==> src/rtl/shift_seq_if.sv <==
// Host-side command/response bundle for the shift-register sequencer.
interface shift_seq_if #(
    parameter int unsigned WIDTH = 4,
    parameter int unsigned SHW   = 3
) ();
    logic             start;
    logic             dir;
    logic [SHW-1:0]   shamt;
    logic             fill;
    logic             rotate;
    logic [WIDTH-1:0] data_in;
    logic             busy;
    logic             done;
    logic [WIDTH-1:0] result;
    logic             ovf;

    // Host issues commands and observes the response
    modport master (
        output start, dir, shamt, fill, rotate, data_in,
        input  busy, done, result, ovf
    );

    // Sequencer accepts commands and reports the response
    modport slave (
        input  start, dir, shamt, fill, rotate, data_in,
        output busy, done, result, ovf
    );
endinterface

==> src/rtl/shift_seq_ctrl.sv <==
// Sequencer for a 4-bit universal shift register: load, shift n places, capture.
// Optional rotate support is compiled in with `define SHIFT_SEQ_ROTATE_EN.
module shift_seq_ctrl #(
    parameter int unsigned WIDTH = 4,
    parameter int unsigned SHW   = 3
) (
    input  logic             clk,
    input  logic             clr,
    shift_seq_if.slave       host,
    output logic             m0,
    output logic             m1,
    output logic [WIDTH-1:0] p_load,
    output logic             sr_left_in,
    output logic             sr_right_in,
    input  logic [WIDTH-1:0] sr_p_out
);

    localparam logic [SHW-1:0] MAX_SH = SHW'(WIDTH);

    typedef enum logic [1:0] {
        IDLE  = 2'd0,
        LOAD  = 2'd1,
        SHIFT = 2'd2,
        CAPT  = 2'd3
    } state_t;

    state_t           state;
    state_t           state_next;
    logic [SHW-1:0]   cnt;
    logic [SHW-1:0]   shamt_sat;
    logic             dir_q;
    logic             fill_q;
    logic             rot_on;
    logic             out_bit;
    logic             busy_q;
    logic             done_q;
    logic             ovf_q;
    logic [WIDTH-1:0] result_q;
    logic             m0_d;
    logic             m1_d;

`ifdef SHIFT_SEQ_ROTATE_EN
    logic rot_q;

    // Rotate request captured with the command
    always_ff @(posedge clk) begin
        if (clr) begin
            rot_q <= 1'b0;
        end else if (state == IDLE && host.start) begin
            rot_q <= host.rotate;
        end
    end

    assign rot_on = rot_q;
`else
    logic unused_rotate;
    assign unused_rotate = host.rotate;
    assign rot_on        = 1'b0;
`endif

    assign shamt_sat = (host.shamt > MAX_SH) ? MAX_SH : host.shamt;

    // Bit leaving the register on a shift edge
    assign out_bit = dir_q ? sr_p_out[WIDTH-1] : sr_p_out[0];

    // Serial inputs: fill, or the wrapped-around bit when rotating
    assign sr_left_in  = (rot_on && !dir_q) ? sr_p_out[0]       : fill_q;
    assign sr_right_in = (rot_on &&  dir_q) ? sr_p_out[WIDTH-1] : fill_q;

    assign host.busy   = busy_q;
    assign host.done   = done_q;
    assign host.ovf    = ovf_q;
    assign host.result = result_q;

    // State register
    always_ff @(posedge clk) begin
        if (clr) begin
            state <= IDLE;
        end else begin
            state <= state_next;
        end
    end

    // Next-state logic
    always_comb begin
        state_next = state;
        case (state)
            IDLE:    if (host.start) state_next = LOAD;
            LOAD:    state_next = (cnt != '0) ? SHIFT : CAPT;
            SHIFT:   if (cnt == SHW'(1)) state_next = CAPT;
            CAPT:    state_next = IDLE;
            default: state_next = IDLE;
        endcase
    end

    // Mode pins decoded from the upcoming state so they register in step with it
    always_comb begin
        m0_d = 1'b0;
        m1_d = 1'b0;
        case (state_next)
            LOAD: begin
                m0_d = 1'b1;
                m1_d = 1'b1;
            end
            SHIFT: begin
                m0_d = dir_q;
                m1_d = ~dir_q;
            end
            default: begin
                m0_d = 1'b0;
                m1_d = 1'b0;
            end
        endcase
    end

    // Command registers, counter, mode pins and host response
    always_ff @(posedge clk) begin
        if (clr) begin
            m0       <= 1'b0;
            m1       <= 1'b0;
            p_load   <= '0;
            cnt      <= '0;
            dir_q    <= 1'b0;
            fill_q   <= 1'b0;
            busy_q   <= 1'b0;
            done_q   <= 1'b0;
            ovf_q    <= 1'b0;
            result_q <= '0;
        end else begin
            m0     <= m0_d;
            m1     <= m1_d;
            done_q <= (state == CAPT);
            case (state)
                IDLE: begin
                    if (host.start) begin
                        dir_q  <= host.dir;
                        cnt    <= shamt_sat;
                        fill_q <= host.fill;
                        p_load <= host.data_in;
                        ovf_q  <= 1'b0;
                        busy_q <= 1'b1;
                    end
                end
                SHIFT: begin
                    cnt <= cnt - SHW'(1);
                    if (!rot_on) begin
                        ovf_q <= ovf_q | out_bit;
                    end
                end
                CAPT: begin
                    result_q <= sr_p_out;
                    busy_q   <= 1'b0;
                end
                default: begin
                end
            endcase
        end
    end

endmodule

==> src/flat_wrapper.sv <==
// flat-port wrapper written by rule: the top's interface ports become plain ports
module shift_seq_ctrl_flat 
#(
    parameter int unsigned WIDTH = 4,
    parameter int unsigned SHW   = 3
)
  (clk, clr, m0, m1, p_load, sr_left_in, sr_right_in, sr_p_out, host_start, host_dir, host_shamt, host_fill, host_rotate, host_data_in, host_busy, host_done, host_result, host_ovf);
  shift_seq_if #(.WIDTH(WIDTH), .SHW(SHW)) host_i ();
  input  logic clk;
  input  logic clr;
  output logic m0;
  output logic m1;
  output logic [WIDTH-1:0] p_load;
  output logic sr_left_in;
  output logic sr_right_in;
  input  logic [WIDTH-1:0] sr_p_out;
  input wire logic [$bits(host_i.start)-1:0] host_start;
  input wire logic [$bits(host_i.dir)-1:0] host_dir;
  input wire logic [$bits(host_i.shamt)-1:0] host_shamt;
  input wire logic [$bits(host_i.fill)-1:0] host_fill;
  input wire logic [$bits(host_i.rotate)-1:0] host_rotate;
  input wire logic [$bits(host_i.data_in)-1:0] host_data_in;
  output wire logic [$bits(host_i.busy)-1:0] host_busy;
  output wire logic [$bits(host_i.done)-1:0] host_done;
  output wire logic [$bits(host_i.result)-1:0] host_result;
  output wire logic [$bits(host_i.ovf)-1:0] host_ovf;
  assign host_i.start = host_start;
  assign host_i.dir = host_dir;
  assign host_i.shamt = host_shamt;
  assign host_i.fill = host_fill;
  assign host_i.rotate = host_rotate;
  assign host_i.data_in = host_data_in;
  assign host_busy = host_i.busy;
  assign host_done = host_i.done;
  assign host_result = host_i.result;
  assign host_ovf = host_i.ovf;
  shift_seq_ctrl #(.WIDTH(WIDTH), .SHW(SHW)) u_core (.clk(clk), .clr(clr), .host(host_i), .m0(m0), .m1(m1), .p_load(p_load), .sr_left_in(sr_left_in), .sr_right_in(sr_right_in), .sr_p_out(sr_p_out));
endmodule
==> config.mk <==
export PLATFORM = ihp-sg13g2
export DESIGN_NAME = shift_seq_ctrl_flat
export DESIGN_NICKNAME = d
export VERILOG_FILES = /design/src/rtl/shift_seq_if.sv /design/src/rtl/shift_seq_ctrl.sv /design/src/flat_wrapper.sv
export SDC_FILE = /design/constraint.sdc
export NUM_CORES = 1
export LEC_CHECK = 0
export BUFFER_PORTS_ARGS = -buffer_cell sg13g2_buf_2
export CAP_MARGIN = 40
export CORE_AREA = 22 22 85 88
export CTS_CLUSTER_DIAMETER = 120
export DETAILED_ROUTE_END_ITERATION = 10
export DIE_AREA = 0 0 107 110
export PLACE_DENSITY = 0.84
export SLEW_MARGIN = 25
export SYNTH_ARGS = -nofsm -noshare
export SYNTH_HDL_FRONTEND = slang
export SYNTH_SLANG_ARGS = --single-unit
==> constraint.sdc <==
create_clock -name clk -period 2.44 [get_ports clk]
set_input_delay 0.122 -clock clk [delete_from_list [all_inputs] [get_ports clk]]
set_output_delay 0.122 -clock clk [all_outputs]
set_load 0.01 [all_outputs]
==> ihp-sg13g2_excerpts/config.mk <==
# Some lines of ihp-sg13g2/config.mk
# A value set with ?= is a default, which the design's own settings replace.
export DONT_USE_CELLS += \
sg13g2_lgcp_1 \
sg13g2_sighold \
sg13g2_slgcp_1 \
sg13g2_dfrbp_2
export IO_PLACER_V ?= Metal2
export IO_PLACER_H ?= Metal3
export CORE_MARGIN ?= 17.5
export PLACE_DENSITY ?= 0.65
export MIN_ROUTING_LAYER    ?= Metal2
export MAX_ROUTING_LAYER    ?= Metal5
==> ihp-sg13g2_excerpts/tech.lef <==
# Some lines of ihp-sg13g2/lef/sg13g2_tech.lef
LAYER Metal2
  TYPE ROUTING ;
  DIRECTION VERTICAL ;
  PITCH 0.48 ;
  WIDTH 0.20 ;
END Metal2
LAYER Metal3
  TYPE ROUTING ;
  DIRECTION HORIZONTAL ;
  PITCH 0.42 ;
  WIDTH 0.20 ;
END Metal3
LAYER Metal4
  TYPE ROUTING ;
  DIRECTION VERTICAL ;
  PITCH 0.48 ;
  WIDTH 0.20 ;
END Metal4
LAYER Metal5
  TYPE ROUTING ;
  DIRECTION HORIZONTAL ;
  PITCH 0.42 ;
  WIDTH 0.20 ;
END Metal5
# Some lines of ihp-sg13g2/lef/sg13g2_stdcell.lef
SITE CoreSite
  CLASS CORE ;
  SIZE 0.48 BY 3.78 ;
END CoreSite
==> ihp-sg13g2_excerpts/setRC.tcl <==
# Some lines of ihp-sg13g2/setRC.tcl
# kohm/um and pF/um, for estimates until the routed wires are extracted.
set_layer_rc -layer Metal2 -resistance 2.53519E-03 -capacitance 1.69121E-04
set_layer_rc -layer Metal3 -resistance 1.54329E-03 -capacitance 1.82832E-04
set_layer_rc -layer Metal4 -resistance 6.31424E-04 -capacitance 1.66454E-04
set_layer_rc -layer Metal5 -resistance 6.84051E-04 -capacitance 8.57431E-05
set_wire_rc -signal -resistance 2.07259E-03 -capacitance 1.73072E-04
set_wire_rc -clock -resistance 2.48603E-03 -capacitance 1.44812E-04
==> ihp-sg13g2_excerpts/cells.lib <==
/* Excerpt of the cell library that the flow read, with its values unchanged. It holds, for a
   selection of cell families, the type with the most instances after synthesis of the first run.
   Some cells of the worst setup path after layout of the first run are included. Some of that
   path's arcs have their delay table, in full. Further tables are examples, with their first few
   index points only. Everything else is left out. */
/* ihp-sg13g2/lib/sg13g2_stdcell_typ_1p20V_25C.lib */
library (sg13g2_stdcell_typ_1p20V_25C) {
  delay_model : table_lookup;
  capacitive_load_unit (1,pf);
  leakage_power_unit : "1pW";
  time_unit : "1ns";
  voltage_unit : "1V";
  nom_temperature : 25;
  nom_voltage : 1.2;
  operating_conditions (sg13g2_stdcell_typ_1p20V_25C) {
    process : 1;
    temperature : 25;
    voltage : 1.2;
  }
  lu_table_template (TIMING_DELAY_7x7ds1) {
    variable_1 : input_net_transition;
    variable_2 : total_output_net_capacitance;
  }
  power_lut_template (passive_POWER_7x1ds1) {
    variable_1 : input_transition_time;
  }
  cell (sg13g2_a21oi_1) {
    area : 9.072;
    cell_leakage_power : 114.477;
    pin (Y) {
      direction : "output";
      function : "!((A1*A2)+B1)";
      max_capacitance : 0.3;
    }
    pin (A1) {
      direction : "input";
      capacitance : 0.00301392;
      rise_capacitance : 0.00298592;
      fall_capacitance : 0.00304192;
    }
    pin (A2) {
      direction : "input";
      capacitance : 0.00304949;
      rise_capacitance : 0.00309582;
      fall_capacitance : 0.00300316;
    }
    pin (B1) {
      direction : "input";
      capacitance : 0.00287829;
      rise_capacitance : 0.0029488;
      fall_capacitance : 0.00280779;
    }
  }
  cell (sg13g2_and2_2) {
    area : 10.8864;
    pin (X) {
      direction : "output";
      function : "(A*B)";
      max_capacitance : 0.6;
      timing () {
        related_pin : "B";
        timing_sense : positive_unate;
        timing_type : combinational;
        cell_rise (TIMING_DELAY_7x7ds1) {
          index_1 ("0.0186, 0.0966, 0.174, 0.3294, 0.6408, 1.263, 2.5074");
          index_2 ("0.001, 0.0468, 0.078, 0.1296, 0.216, 0.36, 0.6");
          values ( \
            "0.0863817, 0.164218, 0.208246, 0.280281, 0.400073, 0.599395, 0.931629", \
            "0.119986, 0.198528, 0.24261, 0.314469, 0.434329, 0.633674, 0.965843", \
            "0.144608, 0.224905, 0.269037, 0.341002, 0.460875, 0.660283, 0.993076", \
            "0.181627, 0.265615, 0.309697, 0.381248, 0.500942, 0.700111, 1.03208", \
            "0.235511, 0.327055, 0.370792, 0.442369, 0.561368, 0.760781, 1.09274", \
            "0.307934, 0.414085, 0.460001, 0.531162, 0.650285, 0.849322, 1.18049", \
            "0.403586, 0.532255, 0.582371, 0.656539, 0.775702, 0.97391, 1.30546" \
          );
        }
      }
    }
    pin (A) {
      direction : "input";
      capacitance : 0.00253864;
      rise_capacitance : 0.00254264;
      fall_capacitance : 0.00253463;
    }
    pin (B) {
      direction : "input";
      capacitance : 0.00255322;
      rise_capacitance : 0.00261141;
      fall_capacitance : 0.00249503;
    }
  }
  cell (sg13g2_dfrbpq_1) {
    area : 48.9888;
    cell_leakage_power : 510.516;
    pin (Q) {
      direction : "output";
      function : "IQ";
      max_capacitance : 0.3;
      timing () {
        related_pin : "CLK";
        timing_sense : non_unate;
        timing_type : rising_edge;
        cell_fall (TIMING_DELAY_7x7ds1) {
          index_1 ("0.0186, 0.0966, 0.174, 0.3294, 0.6408, 1.263, 2.5074");
          index_2 ("0.001, 0.0234, 0.039, 0.0648, 0.108, 0.18, 0.3");
          values ( \
            "0.154285, 0.209118, 0.243731, 0.300859, 0.396453, 0.555453, 0.820278", \
            "0.191894, 0.246853, 0.281603, 0.338701, 0.434144, 0.593605, 0.857955", \
            "0.217177, 0.272107, 0.306819, 0.363899, 0.459339, 0.618299, 0.883161", \
            "0.253708, 0.308658, 0.343414, 0.400468, 0.495945, 0.654813, 0.919667", \
            "0.304544, 0.359502, 0.394272, 0.451322, 0.546755, 0.705678, 0.97054", \
            "0.373717, 0.428682, 0.463415, 0.520528, 0.615938, 0.774976, 1.03977", \
            "0.460282, 0.51517, 0.549932, 0.607023, 0.702482, 0.861511, 1.12629" \
          );
        }
      }
    }
    pin (CLK) {
      direction : "input";
      capacitance : 0.00276968;
      rise_capacitance : 0.00296935;
      fall_capacitance : 0.00253673;
      internal_power () {
        rise_power (passive_POWER_7x1ds1) {
          index_1 ("0.0186, 0.0966, 0.174");
          values ( \
            "0.0110468, 0.0106605, 0.0106869" \
          );
        }
      }
    }
    pin (D) {
      direction : "input";
      capacitance : 0.00141962;
      rise_capacitance : 0.00140953;
      fall_capacitance : 0.00142972;
    }
    pin (RESET_B) {
      direction : "input";
      capacitance : 0.00508666;
      rise_capacitance : 0.00509659;
      fall_capacitance : 0.00507838;
    }
    ff (IQ,IQN) {
      clear : "RESET_B'";
      clocked_on : "CLK";
      next_state : "D";
    }
  }
  cell (sg13g2_nand2_1) {
    area : 7.2576;
    cell_leakage_power : 81.2456;
    pin (Y) {
      direction : "output";
      function : "!(A*B)";
      max_capacitance : 0.3;
    }
    pin (A) {
      direction : "input";
      capacitance : 0.00288593;
      rise_capacitance : 0.00292764;
      fall_capacitance : 0.00284422;
    }
    pin (B) {
      direction : "input";
      capacitance : 0.00297812;
      rise_capacitance : 0.00309603;
      fall_capacitance : 0.0028602;
    }
  }
  cell (sg13g2_nor3_2) {
    area : 16.3296;
    pin (Y) {
      direction : "output";
      function : "!(A+B+C)";
      max_capacitance : 0.6;
      timing () {
        related_pin : "B";
        timing_sense : negative_unate;
        timing_type : combinational;
        cell_fall (TIMING_DELAY_7x7ds1) {
          index_1 ("0.0186, 0.0966, 0.174, 0.3294, 0.6408, 1.263, 2.5074");
          index_2 ("0.001, 0.0468, 0.078, 0.1296, 0.216, 0.36, 0.6");
          values ( \
            "0.0259962, 0.0790378, 0.113762, 0.17102, 0.266748, 0.426286, 0.691721", \
            "0.0530125, 0.125909, 0.163097, 0.221231, 0.31699, 0.476251, 0.741871", \
            "0.0680966, 0.161696, 0.204908, 0.267986, 0.366034, 0.525532, 0.790942", \
            "0.0881933, 0.215769, 0.270692, 0.346734, 0.456017, 0.622074, 0.888127", \
            "0.114491, 0.29494, 0.369911, 0.469664, 0.605966, 0.797728, 1.08146", \
            "0.145572, 0.404709, 0.511301, 0.648765, 0.833928, 1.07817, 1.41653", \
            "0.178473, 0.542892, 0.699736, 0.90064, 1.15677, 1.49532, 1.93762" \
          );
        }
      }
    }
    pin (A) {
      direction : "input";
      capacitance : 0.00575969;
      rise_capacitance : 0.00569391;
      fall_capacitance : 0.00582547;
    }
    pin (B) {
      direction : "input";
      capacitance : 0.0057518;
      rise_capacitance : 0.00575015;
      fall_capacitance : 0.00575344;
    }
    pin (C) {
      direction : "input";
      capacitance : 0.00557185;
      rise_capacitance : 0.00574315;
      fall_capacitance : 0.00540054;
    }
  }
  cell (sg13g2_o21ai_1) {
    area : 9.072;
    cell_leakage_power : 126.64;
    pin (Y) {
      direction : "output";
      function : "!((A1+A2)*B1)";
      max_capacitance : 0.3;
    }
    pin (A1) {
      direction : "input";
      capacitance : 0.00337155;
      rise_capacitance : 0.00346418;
      fall_capacitance : 0.00327892;
    }
    pin (A2) {
      direction : "input";
      capacitance : 0.0033406;
      rise_capacitance : 0.00352754;
      fall_capacitance : 0.00315366;
    }
    pin (B1) {
      direction : "input";
      capacitance : 0.00320963;
      rise_capacitance : 0.00329962;
      fall_capacitance : 0.00311964;
    }
  }
}
# Cells and area after synthesis of the first run, for the excerpt's cell types
[synth_cells_by_type] lib_cell="nand2_1" n=21 total_area_um2=152.4
[synth_cells_by_type] lib_cell="dfrbpq_1" n=20 total_area_um2=979.8
[synth_cells_by_type] lib_cell="a21oi_1" n=16 total_area_um2=145.2
[synth_cells_by_type] lib_cell="o21ai_1" n=7 total_area_um2=63.5
[synth_cells_by_type] lib_cell="nor3_2" n=1 total_area_um2=16.3
[synth_cells_by_type] lib_cell="and2_2" n=1 total_area_um2=10.9
[synth_cells_by_type] lib_cell="other types (18)" n=40 total_area_um2=422.8
[synth_cells_by_type] lib_cell="total" n=106 total_area_um2=1790.8

# Slew, load and delay along the final worst setup path of the first run
# With extracted wires. A load is pins plus wire; the timer also models wire resistance, so a delay can differ from the table's value at that load.
[layout_launch] path_type="reg2reg" launch_clk_at_ns=0.1933
[layout_path_arcs] lib_cell="dfrbpq_1" arc="CLK -> Q" edge_in_out="rise -> fall" wire_delay_in_ns=0.0000 in_slew_ns=0.0573 fanout=7 load_cap_pF=0.0361 cell_delay_ns=0.2555
[layout_path_arcs] lib_cell="nor2b_2" arc="A -> Y" edge_in_out="fall -> rise" wire_delay_in_ns=0.0008 in_slew_ns=0.1158 fanout=3 load_cap_pF=0.0143 cell_delay_ns=0.0994
[layout_path_arcs] lib_cell="and2_2" arc="B -> X" edge_in_out="rise -> rise" wire_delay_in_ns=0.0001 in_slew_ns=0.0878 fanout=3 load_cap_pF=0.0129 cell_delay_ns=0.1365
[layout_path_arcs] lib_cell="buf_1" arc="A -> X" edge_in_out="rise -> rise" wire_delay_in_ns=0.0001 in_slew_ns=0.0447 fanout=7 load_cap_pF=0.0317 cell_delay_ns=0.1496
[layout_path_arcs] lib_cell="nor3_2" arc="B -> Y" edge_in_out="rise -> fall" wire_delay_in_ns=0.0005 in_slew_ns=0.1349 fanout=1 load_cap_pF=0.0065 cell_delay_ns=0.0705
[layout_path_arcs] lib_cell="nor4_2" arc="B -> Y" edge_in_out="fall -> rise" wire_delay_in_ns=0.0001 in_slew_ns=0.0499 fanout=1 load_cap_pF=0.0033 cell_delay_ns=0.1303
[layout_capture] arrival_ns=1.0367 required_time_ns=2.5021 path_slack_ns=1.4654

==> run_results.csv, run 1 <==
group,metric,value,unit
critical_path,critPathCaptureType,"flip-flop",
cells_and_area,design_area,2190,µm²
route,wl_metal4,148,µm
pwr,leakagePower,123,nW
cells_and_area,layout.nets,178,
pwr,irDropWorstVdd,1.45,mV
critical_path,arrival,1040,ps
critical_path,r2r_cells,5,
run,drv_cap,0,
cells_and_area,nFillCells,243,
clocking,cts_tree,"done",
timing,grt_setup_unrepaired,"no",
synthesis,ys_seq_area_share,54.7,%
floorplanning,taps,0,
critical_path,critPathRequiredTime,2500,ps
global_route,grt_pass1_vias,775,
clocking,cts_sinks,20,
floorplanning,dieArea,11800,µm²
clocking,cts_buffers,5,
timing,drv_slew,0,
floorplanning,num_rows,17,
floorplanning,core,4040,µm²
cells_and_area,area_delta_synth_final,22.4,%
route,vias,812,
global_route,grt_pass1_wl,5.17,mm
synthesis,synth_cells,106,
floorplanning,pin_count,32,
timing,setup_violations,0,
floorplanning,initial_core_util,44.3,%
floorplanning,die_h,110,µm
timing,setup_tns,0,ps
clocking,clkTransAtPathRegs,60,ps
place,placed_cells,154,
global_route,grt_max_degree,9,
pwr,power,730,µW
global_route,grt_antenna_before_repair,0,
synthesis,yosys_warnings,1,
route,drc,0,
cells_and_area,drive_gt1_share,27.0,%
timing,drv_fanout,0,
route,routed_wl,3.37,mm
critical_path,start_kind,"flip-flop",
timing,fmax,1030,MHz
place,routabilityCongestion,0.502,
timing,hold_viol_final,0,
critical_path,rr_endpoint,"u_core.cnt[2]",
route,via_per_inst,5.11,
clocking,cts_resized,0,
hold_path,min_to,"u_core.state[1]",
critical_path,critPathKind,"flip-flop to flip-flop",
clocking,cts_setup_buffers,0,
cells_and_area,multiInputGateArea,668,µm²
clocking,postCtsHoldBufs,0,
critical_path,r2r_start,"u_core.state[1]",
outcome,status,"finished, final reports clean",
global_route,grt_use_total,4.28,%
timing,skew,5.60,ps
hold_path,min_from,"clr",
cells_and_area,seq_area,980,µm²
timing,slew-limit-headroom,91.8,%
cells_and_area,diodes,0,
route,metal3_length,1.28,mm
timing,period_minus_slack,975,ps
synthesis,ys_ff_latch,20,
clocking,root_buffer,"buf_2",
synthesis,yosysUniqueCellTypes,24,
critical_path,ff2ff_setup_slack,1470,ps
hold_path,min_path_type,"input pin to flip-flop",
place,dpl_cell_area,2150,µm²
cells_and_area,fin_cells,159,
clocking,cts_max_level,2,
clocking,clkLatencyLatePin,190,ps
critical_path,path_max_fanout,7,
place,portBuffers,30,
clocking,clock_path_buffers,2,
floorplanning,die_w,107,µm
route,antenna_left,0,
synthesis,synthesis.area,1790,µm²
route,drtIter0Drc,53,
timing,tightestPinTransition,205,ps
route,wire_per_inst,21.2,µm
route,drt-pass1-iter-count,4,
synthesis,synth_area_per_cell,16.9,µm²
global_route,gr-total-overflow,0,
place,dp_hpwl,2.80,mm
timing,finalCritPeriodShare,39.9,%
hold_path,holdPathStages,2,
pwr,p_per_area,333,nW/µm²
route,metal2_length,1.94,mm
Yosys cell counts:
library cell,instances,share of area (%)
a21o_1,1,0.71
a21oi_1,16,8.1
a221oi_1,1,0.81
and2_1,3,1.5
and2_2,1,0.61
buf_1,2,0.81
buf_4,2,1.6
buf_8,2,2.6
dfrbpq_1,20,55
inv_1,7,2.1
inv_2,1,0.41
mux2_1,1,1.0
nand2_1,21,8.5
nand2_2,1,0.61
nand3_1,5,2.5
nand3b_1,1,0.71
nor2_1,5,2.0
nor2b_2,2,1.4
nor3_1,2,1.0
nor3_2,1,0.91
nor4_2,2,2.4
o21ai_1,7,3.5
tiehi,1,0.41
xnor2_1,1,0.81
through the flow:
stage / util (%) / setup slack, ps / hold slack [ps]
after detailed placement: 53.1 / 1470 / 283
after floorplan: - / 1670 / 224
after global placement: 53.1 / 1490 / 280
final: 54.2 / 1470 / 78.2
after CTS: 54.2 / 1450 / 67.7
after global routing: 54.2 / 1370 / 67.6
cell type report:
type | count | share of cell area [%]
sequential | 20 | 44.7
multi-input combinational | 71 | 30.5
inverter | 8 | 2.07
clock buffer | 5 | 2.07
timing repair buffer | 35 | 14.1
tie | 20 | 6.62
worst max path at each step:
| stage | slack (ps) | from | depth (start not counted) | to |
|---|---|---|---|---|
| after global placement | 1490 | u_core.state[1] | 5 | u_core.cnt[2] |
| after floorplan | 1670 | u_core.state[0] | 4 | u_core.cnt[2] |
| final | 1470 | u_core.state[1] | 5 | u_core.cnt[2] |
| after detailed placement | 1470 | u_core.state[1] | 5 | u_core.cnt[2] |
| after CTS | 1450 | u_core.state[1] | 5 | u_core.cnt[2] |
| after global routing | 1370 | u_core.state[0] | 5 | u_core.m0 |
routing by layer:
metal	share of wire [%]	up-vias	global-route usage, %
Metal2	58	327	12.5
Metal5	0	-	0
Metal3	38	30	5.38
Metal1	-	455	-
Metal4	4.4	0	0
cells in the final DEF, fill, tap and decap left out, drive strengths merged:
cell type / count
a21oi: 16
dfrbpq: 20
buf: 40
a21o: 1
nor4: 2
inv: 8
a221oi: 1
mux2: 1
o21ai: 7
nand2: 22
xnor2: 1
and2: 4
nor2: 5
nor2b: 2
nand3b: 1
nand3: 5
nor3: 3
tiehi: 20
registers in the layout, indices dropped and copies added (netlist names):
register / flops
u_core.cnt: 3
u_core.dir_q: 1
u_core.fill_q: 1
u_core.host.busy: 1
u_core.host.done: 1
u_core.host.ovf: 1
u_core.host.result: 4
u_core.m0: 1
u_core.m1: 1
u_core.p_load: 4
u_core.state: 2
critical path, cell delays in order (launching register included):
cell      delay (ps)
dfrbpq_1         260
nor2b_2          100
and2_2           140
buf_1            150
nor3_2            70
nor4_2           130
cell families (layout without fill, tap and decap cells):
logic type / after synthesis / after routing / share of synthesized area (%)
and+or+nand+nor: 44 / 44 / 22.3
AOI/OAI and AO/OA: 25 / 25 / 13.2
DFF: 20 / 20 / 54.7
buffers and inverters: 14 / 48 / 7.60
other: 1 / 20 / 0.405
xor gates and xnor gates: 1 / 1 / 0.811
muxes: 1 / 1 / 1.01
report_power, final:
part / internal [mW] / switching [mW] / total [mW]
Clock: 0.0407 / 0.0652 / 0.106
Combinational: 0.0503 / 0.0670 / 0.117
Sequential: 0.488 / 0.0188 / 0.507
No activity file was read; power rests on OpenSTA's default activity.
==> run 2, diff against run 1 <==
Clock period 2.44 ns to 0.95 ns, I/O delays scaled along.
==> run 2 against run 1 <==
Against the previous run:
- critical path depth is the same
- sequential share of layout area down 0.83 points
- fmax is 12% higher
- critical endpoint is now u_core.m0
- via count shrank 0.62%
- count of clock-buffer cells in the layout stayed put
- critical path type unchanged
- sequential power rose to 2.6 times the previous value
- largest power group unchanged
- routed wire length down 1.6%
- combinational power rose to 2.7 times the previous value
==> run_results.csv, run 2 (synthesis results as in run 1) <==
group,metric,value,unit
outcome,status,"finished, final reports clean",
cells_and_area,design_area,2240,µm²
clocking,clkLatencyLatePin,190,ps
place,portBuffers,30,
hold_path,min_path_type,"input pin to flip-flop",
route,wire_per_inst,20.5,µm
timing,fmax,1150,MHz
timing,tightestPinTransition,205,ps
floorplanning,num_rows,17,
clocking,clkTransAtPathRegs,60,ps
pwr,leakagePower,123,nW
global_route,grt_pass1_wl,5.10,mm
critical_path,critPathCaptureType,"flip-flop",
critical_path,r2r_cells,5,
route,via_per_inst,4.98,
critical_path,r2r_start,"u_core.state[0]",
route,antenna_left,0,
cells_and_area,layout_commonest_cell,"buf_2",
route,drtIter0Drc,42,
critical_path,start_kind,"flip-flop",
floorplanning,pin_count,32,
timing,setup_violations,0,
place,dp_hpwl,2.73,mm
hold_path,holdPathStages,3,
global_route,grt_antenna_before_repair,0,
critical_path,arrival,930,ps
global_route,gr-total-overflow,0,
cells_and_area,layout.nets,181,
clocking,clock_path_buffers,2,
hold_path,min_to,"u_core.p_load[3]",
floorplanning,die_h,110,µm
clocking,root_buffer,"buf_2",
route,vias,807,
global_route,grt_pass1_vias,787,
pwr,p_per_area,843,nW/µm²
timing,finalCritPeriodShare,91.4,%
global_route,grt_use_total,4.23,%
timing,skew,7.49,ps
critical_path,critPathKind,"flip-flop to flip-flop",
floorplanning,die_w,107,µm
critical_path,rr_endpoint,"u_core.m0",
global_route,grt_max_degree,9,
timing,setup_tns,0,ps
route,drc,0,
clocking,cts_buffers,5,
pwr,power,1.89,mW
clocking,cts_sinks,20,
timing,drv_slew,0,
floorplanning,initial_core_util,44.3,%
floorplanning,core,4040,µm²
clocking,cts_setup_buffers,0,
cells_and_area,drive_gt1_share,28.4,%
pwr,irDropWorstVdd,5.63,mV
hold_path,min_from,"host_data_in[3]",
critical_path,path_max_fanout,6,
floorplanning,taps,0,
place,routabilityCongestion,0.504,
timing,slew-limit-headroom,91.8,%
critical_path,ff2ff_setup_slack,80,ps
timing,grt_setup_unrepaired,"no",
route,drt-pass1-iter-count,4,
timing,drv_fanout,0,
route,routed_wl,3.32,mm
cells_and_area,area_delta_synth_final,24.9,%
timing,hold_viol_final,0,
run,drv_cap,0,
floorplanning,dieArea,11800,µm²
place,dpl_cell_area,2160,µm²
cells_and_area,diodes,0,
critical_path,critPathRequiredTime,1010,ps
critical_path,cp-startpoint,"u_core.state[0]",
timing,period_minus_slack,869,ps
cells_and_area,final_cell_mix,"37 x buf_2, 21 x nand2_1, 20 x tiehi",
clocking,cts_tree,"done",
clocking,cts_max_level,2,
==> run 2: worst max-delay path by stage <==
| stage | cells past startpoint | endpoint | slack (ps) |
|---|---|---|---|
| 6_report | 5 | u_core.m0 | 80 |
| 3_3_place_gp | 5 | u_core.m0 | 110 |
| 2_1_floorplan | 4 | u_core.cnt[2] | 180 |
| 5_1_grt | 5 | u_core.m0 | 2 |
| 4_1_cts | 5 | u_core.m0 | 40 |
| 3_5_place_dp | 5 | u_core.m0 | 60 |
==> run 2: cell type report <==
type	instances	area, µm²
inverter	8	45.4
fill	229	1800
timing repair buffer	38	352
clock buffer	5	45.4
sequential	20	982
multi-input combinational	71	668
tie	20	145
==> run 2: per-stage QoR <==
stage / hold slack [ps] / setup WS, ps / instances / util [%]
after floorplan: 149 / 183 / 125 / -
after global placement: 218 / 109 / 155 / 53.3
after detailed placement: 223 / 60.1 / 155 / 53.3
after CTS: 9.35 / 40.7 / 160 / 54.5
after global routing: 0.287 / 2.18 / 162 / 55.4
final: 17.0 / 81.5 / 162 / 55.4
==> run 2: timing repair <==
item / CTS / global route
gates resized for setup: 0 / 2
endpoints found under the hold margin: 0 / 2
hold buffers: 0 / 2
setup endpoints to repair: 0 / 4
==> run 2: worst max-delay path, stage by stage (launching register included) <==
cell	delay, ps
dfrbpq_1	230
buf_2	140
xnor2_1	80
nor2_1	100
nand2_1	90
o21ai_1	100
==> run 2: where the power goes <==
| part | total, mW | switching [mW] | internal [mW] |
|---|---|---|---|
| combinational | 0.317 | 0.178 | 0.139 |
| clock | 0.272 | 0.167 | 0.105 |
| sequential | 1.30 | 0.0428 | 1.25 |
| total | 1.89 | 0.388 | 1.50 |
==> run 2: routing by layer <==
layer | track usage, % | vias to the layer above | wire length, µm
Metal5 | 0 | - | 0
Metal3 | 5.92 | 16 | 1300
Metal4 | 0 | 0 | 81
Metal2 | 11.6 | 334 | 1930
Metal1 | - | 457 | -
